[src/rtl/lamp_ctrl_n.sv]
// Multi-switch lamp controller: N_SW synchronised, debounced switches each toggle one lamp,
// with an optional auto-off timer and a synchronous force-off; all outputs are registered.
module lamp_ctrl_n #(
  parameter int N_SW    = 3,
  parameter int DB_MAX  = 4,
  parameter int DB_W    = 3,
  parameter int TIMEOUT = 0,
  parameter int TO_W    = 16
) (
  input  logic            clk,
  input  logic            rst,
  input  logic [N_SW-1:0] sw,
  input  logic            all_off,
  output logic            F,
  output logic [N_SW-1:0] sw_db,
  output logic            toggle,
  output logic            timeout
);

  localparam logic [DB_W-1:0] DB_LAST = DB_W'(DB_MAX - 1);
  localparam bit              TO_EN   = (TIMEOUT != 0);
  localparam logic [TO_W-1:0] TO_LAST = TO_W'(TO_EN ? TIMEOUT - 1 : 0);

  logic [N_SW-1:0]           s1_q, s2_q;
  logic [N_SW-1:0]           sw_db_q, sw_db_d;
  logic [N_SW-1:0][DB_W-1:0] cnt_q, cnt_d;
  logic [TO_W-1:0]           timer_q, timer_d;
  logic                      f_q, f_d;
  logic                      toggle_q, toggle_d;
  logic                      timeout_q, timeout_d;
  logic [N_SW-1:0]           flip;
  logic                      par;

  always_ff @(posedge clk or posedge rst) begin
    if (rst) begin
      s1_q      <= '0;
      s2_q      <= '0;
      sw_db_q   <= '0;
      cnt_q     <= '0;
      timer_q   <= '0;
      f_q       <= 1'b0;
      toggle_q  <= 1'b0;
      timeout_q <= 1'b0;
    end else begin
      s1_q      <= sw;
      s2_q      <= s1_q;
      sw_db_q   <= sw_db_d;
      cnt_q     <= cnt_d;
      timer_q   <= timer_d;
      f_q       <= f_d;
      toggle_q  <= toggle_d;
      timeout_q <= timeout_d;
    end
  end

  // A channel is accepted only after DB_MAX consecutive samples disagree with its settled level.
  always_comb begin
    sw_db_d = sw_db_q;
    cnt_d   = cnt_q;
    for (int i = 0; i < N_SW; i++) begin
      if (s2_q[i] == sw_db_q[i]) begin
        cnt_d[i] = '0;
      end else if (cnt_q[i] == DB_LAST) begin
        sw_db_d[i] = s2_q[i];
        cnt_d[i]   = '0;
      end else begin
        cnt_d[i] = cnt_q[i] + 1'b1;
      end
    end
  end

  assign flip = sw_db_d ^ sw_db_q;
  assign par  = ^flip;

  // Even-parity flip cycles fall through to the timer branch, so they do not restart it.
  always_comb begin
    f_d       = f_q;
    toggle_d  = 1'b0;
    timeout_d = 1'b0;
    timer_d   = '0;
    if (all_off) begin
      f_d = 1'b0;
    end else if (par) begin
      f_d      = ~f_q;
      toggle_d = 1'b1;
    end else if (TO_EN && f_q && (timer_q == TO_LAST)) begin
      f_d       = 1'b0;
      timeout_d = 1'b1;
    end else if (TO_EN && f_q) begin
      timer_d = timer_q + 1'b1;
    end
  end

  assign F       = f_q;
  assign sw_db   = sw_db_q;
  assign toggle  = toggle_q;
  assign timeout = timeout_q;

endmodule
[config.mk]
export PLATFORM = ihp-sg13g2
export DESIGN_NAME = lamp_ctrl_n
export DESIGN_NICKNAME = d
export VERILOG_FILES = /design/src/rtl/lamp_ctrl_n.sv
export SDC_FILE = /design/constraint.sdc
export NUM_CORES = 1
export LEC_CHECK = 0
export BUFFER_PORTS_ARGS = -buffer_cell sg13g2_buf_1
export CAP_MARGIN = 30
export CORE_AREA = 18 18 81 84
export CTS_CLUSTER_DIAMETER = 80
export DETAILED_ROUTE_END_ITERATION = 12
export DIE_AREA = 0 0 99 102
export GPL_TIMING_DRIVEN = 0
export REMOVE_ABC_BUFFERS = 1
export SETUP_SLACK_MARGIN = 0.3
export SYNTH_ARGS = -nofsm -noshare
export SYNTH_HDL_FRONTEND = slang
export SYNTH_SLANG_ARGS = --single-unit
[constraint.sdc]
create_clock -name clk -period 1.2 [get_ports clk]
set_input_delay 0.06 -clock clk [delete_from_list [all_inputs] [get_ports clk]]
set_output_delay 0.06 -clock clk [all_outputs]
set_load 0.1 [all_outputs]
# Word level (Yosys, flattened, before mapping)
# Cells that the tools add are included.
# Widths: inputs -> output; s select.
# word_totals
ff_bits	20
inputBits	6
output_inout_bits	6
elab_cells	37
# classes
addsub	3
n_eq_ne	6
mux	16
bitwise_logic	2
reduce_logical	2
# ops
op	n
$mux 3	6
$mux 1	10
$add 3x1->3 const B	3
$eq 3x2->1 const B	3
$eq 1x1->1	3
$reduce_xor 3->1	1
$xor 3x3->3	1
$reduce_bool 2->1	1
$not 1->1	1

# Logic depth before layout (Yosys ltp)
# depth
word_depth	7
ltp_mapped	5
ltp_nobuf	5

# Least setup slack after synthesis
# No wires, ideal clock.
# synth_timing
path_kind	flip-flop to flip-flop
from	register sw_db_q[0] (netlist: sw_db[0])
to	register f_q (netlist: F)
setup_time_ns	0.119
t_arrival_ns	1.106
path_slack_ns	-0.025
path_stages_with_launch	6
n_path_buf	0
synth_period_minus_slack_ns	1.225
cell_sequence	dfrbpq_1 -> xnor2_1 -> nor3_2 -> xor2_1 -> xnor2_1 -> nor2_1
# synth_between
elab_chain_cells	5
word_cells_on_any_way	6
classes_between	eq/ne (1); mux (2); bitwise (1); reduce/logical (2)
# synth_lines
element	line_no	rtl
start, declared	25	logic [N_SW-1:0] sw_db_q, sw_db_d;
start signal, assigned	47	sw_db_q <= sw_db_d;
$mux 1 / $eq 1x1->1 (equally long branches)	63, 61	
$mux 1	61	if (s2_q[i] == sw_db_q[i]) begin
$xor 3x3->3 (*)	72	assign flip = sw_db_d ^ sw_db_q;
$reduce_xor 3->1 (*)	73	assign par = ^flip;
$reduce_bool 2->1 (no source line) (*)	n/a	
end signal, assigned	41	f_q <= 1'b0;
end signal, assigned	50	f_q <= f_d;
end, declared	28	logic f_q, f_d;
# Every way passes the cells marked *; elsewhere a longest branch is shown, timed or not.
# A chain may end at the register's enable or synchronous reset.

# Final worst setup path
# layout_timing
from	register sw_db_q[1] (netlist: sw_db[1])
to	register f_q (netlist: F)
# Same word-level chain as after synthesis.

==> summary.md <==
| Metric | Value |
|---|---|
| Status | `completed` |
| Initial antenna violation count | `0` |
| Syn Std Cell Area | `roughly 0.0014 mm²` |
| Gr usage total | `0.0267` |
| Root buffer cell | `buf_2` |
| Count of final setup violators | `0` |
| R2R depth | `5` |
| Top Ports | `12` |
| Critical R2R Capture | `F` |
| Top-area cell type share of the netlist area | `0.702` |
| Number of max-fanout violations in the final report | `0` |
| Post-route ant nets | `0` |
| Lkg Pwr | `154 nW` |
| Synth Instances | `between 50 and 60` |
| Count of cell types in the netlist | `11` |
| CTS H-tree lvls | `2` |
| DRT iter0 DRCs | `25` |
| Post-DP HPWL | `between 1000 and 1500 µm` |
| Vias in the first global route | `499` |
| DRC | `0` |
| Syn Area/Cell | `23.6 µm²` |
| Crit Path Class | `reg2reg` |
| Fillers | `approximately 250` |
| Setup TNS Final | `0 ns` |
| Clock transition at path regs | `~0.06 ns` |
| ANT cells | `0` |
| Worst Path Max Fanout | `4` |
| Commonest register cell after synthesis | `dfrbpq_1` |
| Starting Density | `0.348` |
| Worst skew pair latency | `around 0.18 ns` |
| Initial DRT Pass Iterations | `3` |
| CP endpoint kind | `flop` |
| Seq/Total Area, Yosys | `0.702` |
| Fmax | `approximately 1200 MHz` |
| Pwr/cell area | `1190 mW/mm²` |
| MaxCap Viol Count | `0` |
| RD Place Congestion | `between 0.4 and 0.5` |
| Slew Viols, Final | `0` |
| Post-layout nets | `between 90 and 100` |
| Hold Crit Endpoint | `s2_q[1]` |
| Area leader, netlist | `dfrbpq_1` |
| Row count | `17` |
| Sink Count | `20` |
| Yosys reg bits | `20` |
| Max-Slew Margin vs Limit | `0.831` |
| Vias | `roughly 430` |
| Maximum vdd drop | `between 0.007 and 0.008 V` |
| Synth area leaders | `dfrbpq_1, xnor2_1, nor2_1` |
| Min-delay src | `s1_q[1]` |
| Port Buffers | `10` |
| Hold Path Class | `reg2reg` |
| Height of the die | `approximately 100 µm` |
| CTS tree | `built` |
| First-pass GRT wire length | `approximately 2800 µm` |
| Final setup skew | `around 0.0056 ns` |
| Util after Layout | `0.415` |
| Yosys warns | `1` |
| Synth cell count leaders | `dfrbpq_1, nor2_1, xnor2_1` |
| Vias per inst | `around 4.9` |
| CTS buffer count | `5` |
| Well Taps | `0` |
| Largest net degree at the start of global routing | `9` |
| Synthesis-to-finish area growth | `19.4%` |
| GR Overflow Total | `0` |
| Wire length after detailed routing | `about 1700 µm` |
| Chip width | `roughly 100 µm` |
| Tmin final | `about 0.86 ns` |
| Most frequent cell after synthesis | `dfrbpq_1` |
| CTS Buffer Depth | `2` |
| Wire per inst | `between 15 and 20 µm` |
| Die area | `0.0101 mm²` |
| RSZ-0062 raised after global routing | `yes` |
| Fin. Hold Viols | `0` |
| Type of origin of the critical path | `flop` |
| Tcrit/Tclk final | `0.717` |
| Hold-critical path depth | `0` |
| Share of cells above drive strength 1 | `0.170` |
| FF+latch area | `987 µm²` |
| Worst reg2reg startpoint | `sw_db[1]` |
| Footprint of the multi-input gates | `about 400 µm²` |
| Core area | `0.00401 mm²` |
| Arrival @ worst endpoint | `0.93 ns` |
| Reg2Reg Setup Slack | `between 0.3 and 0.4 ns` |
| Crit path required time | `roughly 1.3 ns` |
| Worst slew pin tran | `between 0.4 and 0.5 ns` |
area by class of cell:
class,instances,share of cell area
tie,1,0.00436
sequential,20,0.593
timing repair buffer,25,0.131
inverter,1,0.00327
clock buffer,5,0.0272
multi-input combinational,36,0.242
critical path, stage by stage (launching register included):
cell,delay (ns)
dfrbpq_1,0.20
xnor2_1,0.15
nor3_2,0.11
xor2_1,0.14
xnor2_1,0.11
nor2_1,0.04
timing repair:
action                     CTS  global route
setup endpoints to repair    2             2
setup buffers                2             6
pin swaps                    3             7
hold endpoints to repair     5             0
hold buffers                 4             0
gates resized for setup      1             5
sequential cells by signal (all words and copies together), names as in the netlist:
name	count
cnt_q	9
s2_q	3
toggle	1
F	1
s1_q	3
sw_db	3
stage by stage:
step | power (mW) | std cells | hold WS [ns] | cell area [µm²] | setup WS (ns)
floorplan | 1.63 | 58 | 0.0922 | 1390 | -0.0251
global placement | 1.70 | 68 | 0.145 | 1460 | 0.280
detailed placement | 1.71 | 71 | 0.144 | 1480 | 0.271
CTS | 1.94 | 82 | 0.193 | 1610 | 0.304
global route | 2.08 | 88 | 0.197 | 1670 | 0.263
finish | 1.99 | 88 | 0.192 | 1670 | 0.339
power breakdown:
group	switching, mW	internal [mW]
logic	0.393	0.188
registers	0.0736	1.12
clock network	0.127	0.0828
cells in the final DEF, fill, tap and decap left out:
cell / instances
xnor2_1: 8
nand2_2: 2
xor2_1: 2
buf_1: 21
nor3_2: 3
nand2_1: 4
nor2_1: 14
tielo: 1
dfrbpq_1: 16
mux2_1: 2
inv_1: 1
dfrbpq_2: 4
dlygate4sd3_1: 4
mux2_2: 1
buf_2: 5
kinds of logic after synthesis:
| family | after synthesis | synth area share |
|---|---|---|
| simple gates | 23 | 0.139 |
| flops | 20 | 0.702 |
| xor+xnor | 10 | 0.104 |
| mux | 3 | 0.0403 |
| buf+inv | 2 | 0.00910 |
| other cells | 1 | 0.00520 |
routing by layer:
layer	part of all wire	vias up	GRT usage	wire length (µm)
Metal5	0	-	0	0
Metal4	0.0070	0	0	12
Metal3	0.45	2	0.0472	771
Metal2	0.54	169	0.0606	930
Metal1	-	261	-	-
worst max path at each step:
stage / start / end / slack (ns)
finish: sw_db[1] / F / 0.34
global route: sw_db[2] / F / 0.26
CTS: sw_db[1] / F / 0.30
detailed placement: sw_db[0] / toggle / 0.27
global placement: sw_db[0] / toggle / 0.28
floorplan: sw_db[0] / F / -0.03
No activity file was read; power rests on OpenSTA's default activity.
